<file path="src/rtl/enemy_pkg.sv">
// Shared encodings for the enemy sprite controller: FSM states, enemy kinds
// and sprite frame offsets relative to the configured base id.
package enemy_pkg;

   typedef enum logic [2:0] {
      ST_HIDDEN   = 3'd0,
      ST_WALK     = 3'd1,
      ST_SHELL    = 3'd2,
      ST_SLIDE    = 3'd3,
      ST_SQUASHED = 3'd4,
      ST_DEAD     = 3'd5
   } state_t;

   localparam int KIND_SQUASH = 0;
   localparam int KIND_SHELL  = 1;

   localparam int FRAME_WALK0 = 0;
   localparam int FRAME_WALK1 = 1;
   localparam int FRAME_FLAT  = 2;

endpackage

</file>
<file path="src/rtl/edge_pulse.sv">
// Registered rising-edge detector. The first clock after reset only captures
// the level, so an input already high at reset release never fires.
module edge_pulse (
   input  logic clk,
   input  logic rstn,
   input  logic i_level,
   output logic o_pulse
);

   logic r_prev;
   logic r_armed;
   logic r_pulse;

   always_ff @(posedge clk or negedge rstn) begin
      if (!rstn) begin
         r_prev  <= 1'b0;
         r_armed <= 1'b0;
         r_pulse <= 1'b0;
      end else begin
         r_prev  <= i_level;
         r_armed <= 1'b1;
         r_pulse <= r_armed & i_level & ~r_prev;
      end
   end

   assign o_pulse = r_pulse;

endmodule

</file>
<file path="src/rtl/enemy_walker.sv">
// Enemy sprite controller for shell-type and squash-type enemies: owns the
// behaviour FSM, horizontal position with bound clamping, and the state timer.
module enemy_walker
   import enemy_pkg::*;
#(
   parameter int KIND        = 1,
   parameter int POS_W       = 11,
   parameter int ID_W        = 6,
   parameter int ID_BASE     = 0,
   parameter int SPAWN_X     = 400,
   parameter int SPAWN_Y     = 300,
   parameter int X_MIN       = 0,
   parameter int X_MAX       = 1023,
   parameter int WALK_STEP   = 1,
   parameter int SLIDE_STEP  = 4,
   parameter int TIMER_W     = 24,
   parameter int SHELL_TIME  = 1000,
   parameter int SQUASH_TIME = 200
) (
   input  logic             clk,
   input  logic             rstn,
   input  logic             anim_tick,
   input  logic             initial_show,
   input  logic             collapsion_impulse,
   input  logic             press_impulse,
   input  logic             kick_dir,
   output logic [ID_W-1:0]  id,
   output logic             oriental,
   output logic [POS_W-1:0] w,
   output logic [POS_W-1:0] h,
   output logic             shell,
   output logic             shell_anim,
   output logic             alive
);

   localparam logic [ID_W-1:0]    L_ID_WALK0    = ID_W'(ID_BASE + FRAME_WALK0);
   localparam logic [ID_W-1:0]    L_ID_WALK1    = ID_W'(ID_BASE + FRAME_WALK1);
   localparam logic [ID_W-1:0]    L_ID_FLAT     = ID_W'(ID_BASE + FRAME_FLAT);
   localparam logic [TIMER_W-1:0] L_SHELL_LOAD  = TIMER_W'(SHELL_TIME - 1);
   localparam logic [TIMER_W-1:0] L_SQUASH_LOAD = TIMER_W'(SQUASH_TIME - 1);
   localparam logic [TIMER_W-1:0] L_WOBBLE      = TIMER_W'(SHELL_TIME / 4);

   // Returns {flip, position}; flip is set when the step hit a bound and was clamped.
   function automatic logic [POS_W:0] f_step(input logic [POS_W-1:0] pos,
                                             input logic dir, input int step);
      int p;
      p = dir ? int'(pos) + step : int'(pos) - step;
      if (p > X_MAX)      return {1'b1, POS_W'(X_MAX)};
      else if (p < X_MIN) return {1'b1, POS_W'(X_MIN)};
      else                return {1'b0, POS_W'(p)};
   endfunction

   logic w_press;
   logic w_coll;
   logic w_dir;
   logic w_flip;
   logic [POS_W-1:0] w_pos_nxt;

   state_t             r_state;
   logic [POS_W-1:0]   r_w;
   logic [POS_W-1:0]   r_h;
   logic               r_oriental;
   logic [ID_W-1:0]    r_id;
   logic               r_shell;
   logic               r_shell_anim;
   logic               r_alive;
   logic [TIMER_W-1:0] r_timer;

   edge_pulse u_press_edge (
      .clk     (clk),
      .rstn    (rstn),
      .i_level (press_impulse),
      .o_pulse (w_press)
   );

   edge_pulse u_coll_edge (
      .clk     (clk),
      .rstn    (rstn),
      .i_level (collapsion_impulse),
      .o_pulse (w_coll)
   );

   always_comb begin
      w_dir = r_oriental ^ w_coll;
      {w_flip, w_pos_nxt} = f_step(r_w, w_dir,
                                   (r_state == ST_SLIDE) ? SLIDE_STEP : WALK_STEP);
   end

   always_ff @(posedge clk or negedge rstn) begin
      if (!rstn) begin
         r_state      <= ST_HIDDEN;
         r_w          <= POS_W'(SPAWN_X);
         r_h          <= POS_W'(SPAWN_Y);
         r_oriental   <= 1'b0;
         r_id         <= L_ID_WALK0;
         r_shell      <= 1'b0;
         r_shell_anim <= 1'b0;
         r_alive      <= 1'b0;
         r_timer      <= '0;
      end else begin
         case (r_state)
            ST_HIDDEN: begin
               if (initial_show) begin
                  r_state <= ST_WALK;
                  r_alive <= 1'b1;
               end
            end
            ST_WALK: begin
               if (w_press) begin
                  r_state <= (KIND == KIND_SHELL) ? ST_SHELL : ST_SQUASHED;
                  r_timer <= (KIND == KIND_SHELL) ? L_SHELL_LOAD : L_SQUASH_LOAD;
                  r_id    <= L_ID_FLAT;
                  r_shell <= (KIND == KIND_SHELL);
               end else if (anim_tick) begin
                  r_w        <= w_pos_nxt;
                  r_oriental <= w_dir ^ w_flip;
                  r_id       <= (r_id == L_ID_WALK0) ? L_ID_WALK1 : L_ID_WALK0;
               end else begin
                  r_oriental <= w_dir;
               end
            end
            ST_SHELL: begin
               if (w_press) begin
                  r_state      <= ST_SLIDE;
                  r_oriental   <= kick_dir;
                  r_shell_anim <= 1'b0;
               end else if (r_timer == '0) begin
                  r_state      <= ST_WALK;
                  r_shell      <= 1'b0;
                  r_shell_anim <= 1'b0;
                  r_id         <= L_ID_WALK0;
               end else begin
                  r_timer <= r_timer - 1'b1;
                  // Wobble only in the final quarter so the player sees the wake-up coming.
                  if (r_timer < L_WOBBLE) begin
                     if (anim_tick) r_shell_anim <= ~r_shell_anim;
                  end else begin
                     r_shell_anim <= 1'b0;
                  end
               end
            end
            ST_SLIDE: begin
               if (w_press) begin
                  r_state      <= ST_SHELL;
                  r_timer      <= L_SHELL_LOAD;
                  r_shell_anim <= 1'b0;
               end else if (anim_tick) begin
                  r_w        <= w_pos_nxt;
                  r_oriental <= w_dir ^ w_flip;
               end else begin
                  r_oriental <= w_dir;
               end
            end
            ST_SQUASHED: begin
               if (r_timer == '0) begin
                  r_state <= ST_DEAD;
                  r_alive <= 1'b0;
               end else begin
                  r_timer <= r_timer - 1'b1;
               end
            end
            ST_DEAD: begin
               r_alive <= 1'b0;
            end
            default: r_state <= ST_HIDDEN;
         endcase
      end
   end

   assign id         = r_id;
   assign oriental   = r_oriental;
   assign w          = r_w;
   assign h          = r_h;
   assign shell      = r_shell;
   assign shell_anim = r_shell_anim;
   assign alive      = r_alive;

endmodule
</file>
<file path="config.mk">
export PLATFORM = asap7
export DESIGN_NAME = enemy_walker
export DESIGN_NICKNAME = d
export VERILOG_FILES = /design/src/rtl/enemy_pkg.sv /design/src/rtl/edge_pulse.sv /design/src/rtl/enemy_walker.sv
export SDC_FILE = /design/constraint.sdc
export NUM_CORES = 1
export LEC_CHECK = 0
export ABC_AREA = 1
export BUFFER_PORTS_ARGS = -buffer_cell BUFx2_ASAP7_75t_R
export CAP_MARGIN = 20
export CORE_ASPECT_RATIO = 0.8
export CORE_UTILIZATION = 55
export CORNER = TC
export CTS_CLUSTER_SIZE = 20
export DETAILED_ROUTE_END_ITERATION = 6
export PLACE_DENSITY = 0.76
export SYNTH_ARGS = -nofsm -noshare
export SYNTH_HDL_FRONTEND = slang
export SYNTH_SLANG_ARGS = --single-unit
</file>
<file path="constraint.sdc">
# times in ps, capacitances in fF
create_clock -name clk -period 740 [get_ports clk]
set_input_delay 37 -clock clk [delete_from_list [all_inputs] [get_ports clk]]
set_output_delay 37 -clock clk [all_outputs]
set_load 2 [all_outputs]
</file>
==> results.json, run 1 <==
{
  "portBuffers": 22,
  "p_leak_nw": 41.7,
  "vias": 3679,
  "insertion_delay_ps": 59,
  "startpoint_type": "flip-flop",
  "crit_path_frequent_cell": "INVx2",
  "drive_gt1_share_pct": 18.9,
  "dieHeight_um": 11.0,
  "tightest_slew_ps": 230,
  "post-place-cells": 544,
  "max_cap_violations": 0,
  "gr-usage-all-layers_pct": 8.35,
  "fin_cells": 557,
  "setup_viol": 0,
  "utilization_pct": 62.4,
  "wl_um": 943,
  "crit_slowest_cell": "DFFASRHQNx1",
  "crit_fanout": 15,
  "cp_slowest_stage_delay_ps": 99,
  "clock_path_buffers": 2,
  "io_pins": 39,
  "grt_pass1_wl_um": 1590,
  "clk_pin_slew_ps": 29,
  "max_slew_margin_pct": 28.1,
  "n_antenna_cell": 0,
  "multi_input_area_um2": 31.5,
  "fin_skew_ps": 4.32,
  "layout.nets": 500,
  "grt_pass1_vias": 3448,
  "cp_data_arrival_time_ps": 458,
  "ys_types": 39,
  "grtUsagem2_pct": 21.6,
  "syn_to_final_growth_pct": 8.64,
  "synth_area_um2": 55.2,
  "initialDrtViolationCount": 50,
  "htreeDepth": 2,
  "synth_top_area_cell": "DFFASRHQNx1",
  "required_ps": 783,
  "rsz0062_at_grt": "false",
  "worstHoldPathType": "input port to flip-flop",
  "dr.pass1.iters": 4,
  "synth-seq-cells": 48,
  "maxSlewViolCount": 0,
  "seq_area_um2": 18.2,
  "grt_use_m3_pct": 15.4,
  "initial_core_util_pct": 57.4,
  "max_freq_mhz": 2410,
  "grt_max_degree": 49,
  "ys_warn_count": 1,
  "drc_errors": 0,
  "ant_nets": 0,
  "ys_top_cells_by_area": "DFFASRHQNx1 (33%), OAI21x1 (10%), NAND2x1 (7.6%)",
  "gr-total-overflow": 0,
  "syn_area_per_cell_um2": 0.129,
  "status": "finished, final reports clean",
  "dp_hpwl_um": 740,
  "finalCriticalPeriod_ps": 415,
  "dieArea_um2": 145,
  "ys_seq_area_share_pct": 33.0,
  "cts_tree": "done",
  "cts_made_buffers": 5,
  "postCtsSetupBuffers": 0,
  "synth_top_cell_area_share_pct": 33.0,
  "viasPerCell": 6.61,
  "root_buffer": "BUFx4",
  "crit_chain": "INVx2 > NOR2x1 > AND3x1 > INVx2 > OR2x2 > AO21x1 > OAI21x1",
  "place_congestion": 0.547,
  "num-fill-cells": 528,
  "syn-instance-count": 428,
  "use_m4_pct": 2.12,
  "die_x_um": 13.2,
  "cts_num_sinks": 48,
  "crit_type": "flip-flop to flip-flop",
  "power.total_mw": 0.440,
  "grt-busiest-layer": "M2",
  "core_um2": 96.1,
  "pwr_density_cell_mw_per_mm2": 7340,
  "setup_tns_ps": 0,
  "ir_drop_uv": 3940,
  "avgRoutedWirePerCell_um": 1.69,
  "hold_viol": 0,
  "endpoint_kind": "flip-flop",
  "fp-row-count": 32,
  "layout_worst_path_cycle_share_pct": 56.0
}
[metal layers]
| metal | part of all wire [%] | vias up | wire length [um] |
|---|---|---|---|
| M7 | 0 | - | 0 |
| M6 | 0 | 0 | 0 |
| M5 | 2.0 | 0 | 19 |
| M4 | 8.5 | 23 | 80 |
| M3 | 45 | 182 | 425 |
| M2 | 44 | 2043 | 418 |
| M1 | - | 1431 | - |
[metrics by stage]
stage	area (um^2)	hold WS, ps	setup WS [ps]
global placement	58.7	43.8	333
floorplan	58.0	10.3	383
CTS	60.0	6.12	328
finish	60.0	8.13	325
detailed placement	58.9	43.9	325
global route	60.0	4.68	308
[worst max-delay path: cells and delay by family, from the launching register on]
kind,cells,cell delay [ps]
AOI/OAI and AO/OA,2,36
buffers and inverters,2,58
DFF,1,99
and+or+nand+nor,3,198
[layout by cell type (no fill, tap or decap)]
master | synthesis | layout
OR4x1 | 1 | 1
DFFASRHQNx1 | 48 | 48
XOR2x2 | 10 | 10
NOR2x1 | 41 | 41
OR4x2 | 1 | 1
FAx1 | 1 | 1
NAND3x1 | 12 | 12
AND2x2 | 11 | 11
OAI21x1 | 49 | 49
AOI21x1 | 24 | 24
TIEHIx1 | 1 | 53
AND4x2 | 3 | 3
AND4x1 | 4 | 4
BUFx2 | 26 | 27
INVx1 | 51 | 51
OA21x2 | 7 | 7
XNOR2x2 | 5 | 5
BUFx4 | 1 | 5
AOI22x1 | 7 | 7
INVx6 | 1 | 1
OR2x2 | 1 | 1
BUFx10 | 0 | 1
TIELOx1 | 1 | 12
NAND2x1 | 48 | 48
INVx2 | 3 | 3
AND5x1 | 1 | 1
OAI22x1 | 4 | 4
NOR3x1 | 5 | 5
OR3x1 | 7 | 7
AND3x4 | 1 | 1
AO21x1 | 16 | 16
AND3x1 | 16 | 16
INVx3 | 1 | 4
NAND2x2 | 7 | 7
AND2x4 | 2 | 2
INVx5 | 1 | 1
NOR2x2 | 3 | 3
[kinds of logic (layout without fill, tap and decap cells)]
family,Yosys count,count (layout),synth area share (%)
fa+ha+maj,1,1,0.370
compound gates,107,107,22.2
buf+inv,91,93,9.88
other cells,2,65,0.158
flops,48,48,33.0
xor+xnor,15,15,4.36
simple gates,164,164,30.1
[state kept, by name (all words and copies together) (netlist names)]
name and flops:
alive 1, u_coll_edge.o_pulse 1, id 2, shell 1, oriental 1, u_press_edge.o_pulse 1
r_timer 24, r_state 3, shell_anim 1, u_press_edge.r_prev 1, u_coll_edge.r_prev 1, u_coll_edge.r_armed 1
w 10
[synth_stat cells, drive strengths merged]
cell,n
AND5,1
NAND3,12
XOR2,10
OAI21,49
AOI22,7
AND4,7
NOR3,5
NOR2,44
BUF,34
AOI21,24
OAI22,4
FA,1
OR3,7
TIELO,1
INV,57
OR2,1
AO21,16
OA21,7
DFFASRHQN,48
XNOR2,5
OR4,2
TIEHI,1
NAND2,55
AND2,13
AND3,17
[report_power, final]
| group | switching [mW] | internal (mW) | total (mW) |
|---|---|---|---|
| registers | 0.0345 | 0.0896 | 0.124 |
| clock network | 0.0258 | 0.0140 | 0.0398 |
| logic | 0.168 | 0.108 | 0.276 |
[cell type report]
class                           count  area share, %
Multi-Input combinational cell    287           52.5
Inverter                           57           4.50
Timing Repair Buffer               28           3.62
Tie cell                           65           4.74
Sequential cell                    48           30.3
Tap cell                           64           3.11
Clock inverter                      3          0.365
Clock buffer                        5          0.851
[final timing paths]
check                                         start  cells past startpoint                    to  slack [ps]
worst max register to register           r_state[2]                      7                  w[0]         325
min in group asynchronous                      rstn                      1           r_timer[12]          14
max in group asynchronous                      rstn                      1                  w[4]         629
worst min register to register  u_press_edge.r_prev                      1  u_press_edge.o_pulse          58
worst max-delay path                     r_state[2]                      7                  w[0]         325
worst min-delay path             collapsion_impulse                      3   u_coll_edge.o_pulse           8
[timing repair]
item                                   in CTS  in global routing
endpoints found under the hold margin       5                  0
setup endpoints to repair                   0                  0
resized for setup                           0                  0
hold buffers                                5                  0
(Power assumes the default switching activity.)
==> run 2: changes to the inputs <==
- clock period: 740 -> 400 ps (I/O delays scaled with it)
==> run 2 against run 1 <==
Against the previous run: combinational power grew 88%; critical path type unchanged; largest cell class unchanged; global-route usage rose by 0.28 points; non-clock buffer count grew 16; cell area is 2.1% higher; sequential share of layout area down 0.64 points; worst setup slack worse by 300 ps; total power is 88% higher; largest power group unchanged; clock skew increased by 0.14 ps.
==> results.json, run 2 (synthesis gave the netlist of run 1 again) <==
{
  "status": "finished, final reports clean",
  "maxSlewViolCount": 0,
  "final_common_cell": "TIEHIx1",
  "rr_worst_depth": 9,
  "worstHoldPathType": "input port to asynchronous set/reset pin",
  "layout.cells.most_common_list": "TIEHIx1 (53), INVx1 (51), OAI21x1 (49)",
  "r2r_setup_slack_ps": 28,
  "intPower_mw": 0.405,
  "placed_area_um2": 59.5,
  "initial_core_util_pct": 57.4,
  "crit_buf_inv": 1,
  "r2r_start": "r_state[1]",
  "crit_chain": "NOR3x1 > FAx1 > NOR2x1 > NOR2x1 > INVx1 > OA21x2 > XOR2x2 > NAND2x1 > AOI22x1",
  "clk_pin_slew_ps": 29,
  "cp-endpoint": "w[5]",
  "drive_gt1_share_pct": 21.4,
  "startpoint": "r_state[1]",
  "fin_skew_ps": 4.45,
  "path_delay_family": "simple AND/OR/NAND/NOR gates",
  "fin_area_um2": 61.3,
  "pwr-share-clk_pct": 9.9,
  "die_x_um": 13.2,
  "timing.rr.end": "w[5]",
  "fin_cells": 573,
  "setup_tns_ps": 0,
  "dieHeight_um": 11.0,
  "cts_num_sinks": 48,
  "viasPerCell": 6.62,
  "crit_type": "flip-flop to flip-flop",
  "crit_slowest_cell": "DFFASRHQNx1",
  "cts_made_buffers": 5,
  "syn_to_final_growth_pct": 11.0,
  "startpoint_type": "flip-flop",
  "fp-row-count": 32,
  "pwr_density_cell_mw_per_mm2": 13500,
  "grt_use_m3_pct": 16.3,
  "p_leak_nw": 43.3,
  "n_antenna_cell": 0,
  "hold_viol": 0,
  "rsz0062_at_grt": "false",
  "setup_viol": 0,
  "cp_data_arrival_time_ps": 411,
  "insertion_delay_ps": 59,
  "finalCriticalPeriod_ps": 372,
  "drc_errors": 0,
  "dr.pass1.iters": 3,
  "max_cap_violations": 0,
  "tightest_slew_ps": 104,
  "p_switching_mw": 0.423,
  "largest_register_ffs": 24,
  "dieArea_um2": 145,
  "layout.nets": 516,
  "vias": 3796,
  "dpl_worst_slack_ps": 33.2,
  "io_pins": 39,
  "place_congestion": 0.585,
  "postCtsSetupBuffers": 0,
  "grtUsagem2_pct": 21.9,
  "cts-resized-gates": 0,
  "root_buffer": "BUFx4",
  "gr-usage-all-layers_pct": 8.63,
  "core_um2": 96.1,
  "cp_slowest_stage_delay_ps": 105,
  "gr-total-overflow": 0,
  "final.setup.worst_slack_ps": 28.5,
  "dp_hpwl_um": 747,
  "worst-path-stages": 9,
  "avgRoutedWirePerCell_um": 1.72,
  "required_ps": 439,
  "portBuffers": 22,
  "use_m4_pct": 2.31,
  "switching_share_pct": 51.1,
  "wl_um": 983,
  "post-place-cells": 552,
  "ant_nets": 0,
  "cts_tree": "done",
  "crit_fanout": 9,
  "grt_max_degree": 25,
  "grt_pass1_wl_um": 1660,
  "max_freq_mhz": 2690,
  "max_slew_margin_pct": 67.5,
  "grt-busiest-layer": "M2",
  "grt_pass1_vias": 3563,
  "initialDrtViolationCount": 66,
  "layout_worst_path_cycle_share_pct": 92.9,
  "cts_hold_buf": 13,
  "clock_path_buffers": 2,
  "ir_drop_uv": 6710,
  "crit_path_frequent_cell": "NOR2x1",
  "p_comb_share_pct": 62.7,
  "seqPwrFrac_pct": 27.3,
  "regMostFlops": "r_timer",
  "endpoint_kind": "flip-flop",
  "htreeDepth": 2
}
[run 2: cell types whose count changed in the layout (fill, tap and decap cells not counted), sizes merged]
cell,previous run,this run
INV,60,58
BUF,33,51
[run 2: worst min-delay path by stage]
stage / from / endpoint / slack (ps) / cells past startpoint
global placement: collapsion_impulse / u_coll_edge.r_prev / 27 / 1
floorplan: rstn / w[4] / -7 / 0
detailed placement: collapsion_impulse / u_coll_edge.r_prev / 27 / 1
global route: rstn / w[8] / 2 / 4
finish: rstn / w[4] / 2 / 4
CTS: rstn / w[7] / 2 / 4
[run 2: power groups by stage]
| stage | clock, mW | sequential (mW) | combinational (mW) |
|---|---|---|---|
| final | 0.0824 | 0.226 | 0.520 |
| after global routing | 0.0875 | 0.231 | 0.547 |
| after CTS | 0.0841 | 0.226 | 0.520 |
| after detailed placement | 0 | 0.230 | 0.517 |
| after global placement | 0 | 0.229 | 0.512 |
| after floorplan | 0 | 0.204 | 0.487 |
[run 2: through the flow]
stage               hold slack (ps)  util (%)  power (mW)
global placement               27.1      61.9       0.741
CTS                            2.32      63.7       0.830
detailed placement             27.3      61.9       0.747
floorplan                     -6.67         -       0.691
global route                   2.40      63.7       0.865
finish                         1.63      63.7       0.828
[run 2: routing by layer]
layer  wire, um  vias up
M3          467      196
M5           17        0
M7            0        -
M4           89       22
M6            0        0
M1            -     1463
M2          407     2115
[run 2: worst register-to-register path: cells and delay by family (launching register included)]
family	cells	stage delay, ps
flops	1	105
fa+ha+maj	1	49
simple gates	4	117
buf+inv	1	12
xor+xnor	1	33
compound gates	2	36
[run 2: cell type report]
cell class                 count  area [um^2]
fill                         495         34.9
multi-input combinational    287         31.5
sequential                    48         18.2
timing repair buffer          44         3.34
tie                           65         2.84
inverter                      57         2.70
tap                           64         1.87
clock buffer                   7        0.758
clock inverter                 1       0.0875
==> run 3: changes to the inputs <==
- ABC_CLOCK_PERIOD_IN_PS: not set -> 400
- PLACE_DENSITY: 0.76 -> 0.77
- SYNTH_HIERARCHICAL: not set -> 1
- SYNTH_MINIMUM_KEEP_SIZE: not set -> 0
==> run 3 against run 2 <==
Against the previous run: sequential share of layout area increased by 2.8 points; clock power decreased by 1%; synthesized cell count decreased by 8.9%; non-clock buffer count decreased by 2; total power decreased by 16%; global-route usage decreased by 0.29 points; register-to-register slack about the same; sequential power decreased by 18%; critical path type unchanged.
==> results.json, run 3 <==
{
  "synth_xor_area_share_pct": 3.17,
  "fin_skew_ps": 3.64,
  "synth-adder-area-share_pct": 0.403,
  "synth_area_um2": 50.6,
  "layout_worst_path_cycle_share_pct": 92.6,
  "portBuffers": 22,
  "synth.most_common_cell": "INVx1",
  "ant_nets": 0,
  "intPower_mw": 0.356,
  "syn_to_final_growth_pct": 12.9,
  "ys_seq_area_share_pct": 36.7,
  "drc_errors": 0,
  "synth-seq-cells": 49,
  "cp_data_arrival_time_ps": 412,
  "crit_slowest_cell": "DFFASRHQNx1",
  "holdWs_ps": 2.44,
  "vias": 3582,
  "io_pins": 39,
  "gr-total-overflow": 0,
  "htreeDepth": 2,
  "switching_share_pct": 48.6,
  "initialDrtViolationCount": 105,
  "layout.cells.most_common_list": "TIEHIx1 (55), INVx1 (51), DFFASRHQNx1 (49)",
  "avgRoutedWirePerCell_um": 1.65,
  "postCtsSetupBuffers": 0,
  "wl_m4_um": 90,
  "ir_drop_uv": 5280,
  "synth_top_cell_area_share_pct": 36.7,
  "core_um2": 89.5,
  "max_slew_margin_pct": 48.7,
  "synth_comb_area_leader": "simple AND/OR/NAND/NOR gates",
  "ys_top_cells_by_area": "DFFASRHQNx1 (37%), NAND2x1 (7.4%), AOI21x1 (7.4%)",
  "wl_m3_um": 433,
  "cts_num_sinks": 49,
  "p_switching_mw": 0.336,
  "worstHoldPathType": "input port to asynchronous set/reset pin",
  "fp-row-count": 31,
  "setup_tns_ps": 0,
  "cts_made_buffers": 5,
  "place_congestion": 0.552,
  "initial_core_util_pct": 56.5,
  "drive_gt1_share_pct": 20.7,
  "pwr_density_cell_mw_per_mm2": 12100,
  "rsz0062_at_grt": "false",
  "grt_max_degree": 37,
  "regMostFlops": "r_timer",
  "insertion_delay_ps": 58,
  "die_x_um": 12.7,
  "syn-instance-count": 390,
  "finalCriticalPeriod_ps": 370,
  "ys_types": 35,
  "hold_viol": 0,
  "yosys-top-cells-count": "INVx1 (51), DFFASRHQNx1 (49), NAND2x1 (43)",
  "p_leak_nw": 40.3,
  "n_antenna_cell": 0,
  "startpoint_type": "flip-flop",
  "viasPerCell": 6.63,
  "syn_area_per_cell_um2": 0.130,
  "max_cap_violations": 0,
  "synth_compound_area_share_pct": 22.5,
  "crit_fanout": 12,
  "num-fill-cells": 509,
  "synthSimpleGateAreaFrac_pct": 27.6,
  "max_freq_mhz": 2700,
  "async_flop_share_pct": 100,
  "dr.pass1.iters": 4,
  "p_comb_share_pct": 61.6,
  "gr-usage-all-layers_pct": 8.34,
  "pwr-share-clk_pct": 11.8,
  "final_common_cell": "TIEHIx1",
  "crit_type": "flip-flop to flip-flop",
  "layout.nets": 485,
  "synth_top_area_cell": "DFFASRHQNx1",
  "setup_viol": 0,
  "dieArea_um2": 135,
  "endpoint_kind": "flip-flop",
  "required_ps": 442,
  "ys_warn_count": 34,
  "clk_pin_slew_ps": 28,
  "cts_tree": "done",
  "seqPwrFrac_pct": 26.7,
  "status": "finished, final reports clean",
  "root_buffer": "BUFx4",
  "dp_hpwl_um": 696,
  "cp_slowest_stage_delay_ps": 92,
  "synth_ff_type": "DFFASRHQNx1",
  "seq_area_um2": 18.6,
  "clock_path_buffers": 2,
  "wl_um": 893,
  "maxSlewViolCount": 0,
  "highest_layer": "M5",
  "drt-m2-wl_um": 353,
  "crit_chain": "INVx4 > NOR2x2 > BUFx3 > INVx1 > AOI21x1 > BUFx3 > NAND2x1 > NOR2x1 > NOR2x1",
  "grt_pass1_wl_um": 1490,
  "largest_register_ffs": 24,
  "dieHeight_um": 10.6,
  "tightest_slew_ps": 164,
  "multi_input_area_um2": 27.1,
  "grt_pass1_vias": 3304
}
## run 3: routing by layer
metal	up-vias	GRT usage, %
M3	205	16.7
M6	0	0
M7	-	0
M4	26	2.36
M1	1360	-
M2	1991	20.0
M5	0	1.46
## run 3: power by group through the flow
stage,combinational [mW],clock (mW),sequential (mW)
2_1_floorplan,0.373,0,0.182
3_3_place_gp,0.418,0,0.187
3_5_place_dp,0.422,0,0.188
4_1_cts,0.426,0.0819,0.184
5_1_grt,0.447,0.0861,0.187
6_report,0.426,0.0814,0.185
## run 3: final cells by class
cell class / instances / share of cell area, %
Tie cell: 67 / 5.13
Tap cell: 62 / 3.16
Inverter: 57 / 4.64
Sequential cell: 49 / 32.5
Clock buffer: 7 / 1.33
Multi-Input combinational cell: 255 / 47.5
Timing Repair Buffer: 42 / 5.61
Clock inverter: 1 / 0.128
## run 3: final timing paths
kind / startpoint / end / slack [ps] / cells after the start
worst max-delay path: r_state[2] / r_timer[15] / 30 / 9
worst min-delay path: rstn / r_timer[12] / 2 / 2
worst max register to register: r_state[2] / r_timer[15] / 30 / 9
worst min register to register: r_timer[14] / r_timer[14] / 55 / 1
max in group asynchronous: rstn / r_timer[3] / 300 / 3
min in group clk: kick_dir / oriental / 12 / 5
## run 3: logic make-up after synthesis
kind of cell | after synthesis
xor+xnor | 10
flops | 49
buf+inv | 82
other cells | 4
compound gates | 100
fa+ha+maj | 1
simple gates | 144
## run 3: worst max-delay path: cells and delay by family (launching register included)
kind / cells / cell delay [ps]
buffers and inverters: 4 / 146
flip-flops: 1 / 92
AO/OA/AOI/OAI: 1 / 60
AND/OR/NAND/NOR: 4 / 53
## run 3: metrics by stage
step	power (mW)	setup slack [ps]	cell area, um^2	util [%]	cells
after CTS	0.692	28.7	57.1	63.8	540
after detailed placement	0.610	34.0	55.6	62.1	522
after floorplan	0.555	61.6	53.3	-	453
after global routing	0.719	14.1	57.1	63.8	540
final	0.692	29.7	57.1	63.8	540
after global placement	0.605	40.2	55.6	62.1	522
## run 3: what timing repair did
action,in CTS,in global routing
endpoints found under the hold margin,38,0
hold buffers,10,0
gates resized for setup,0,0
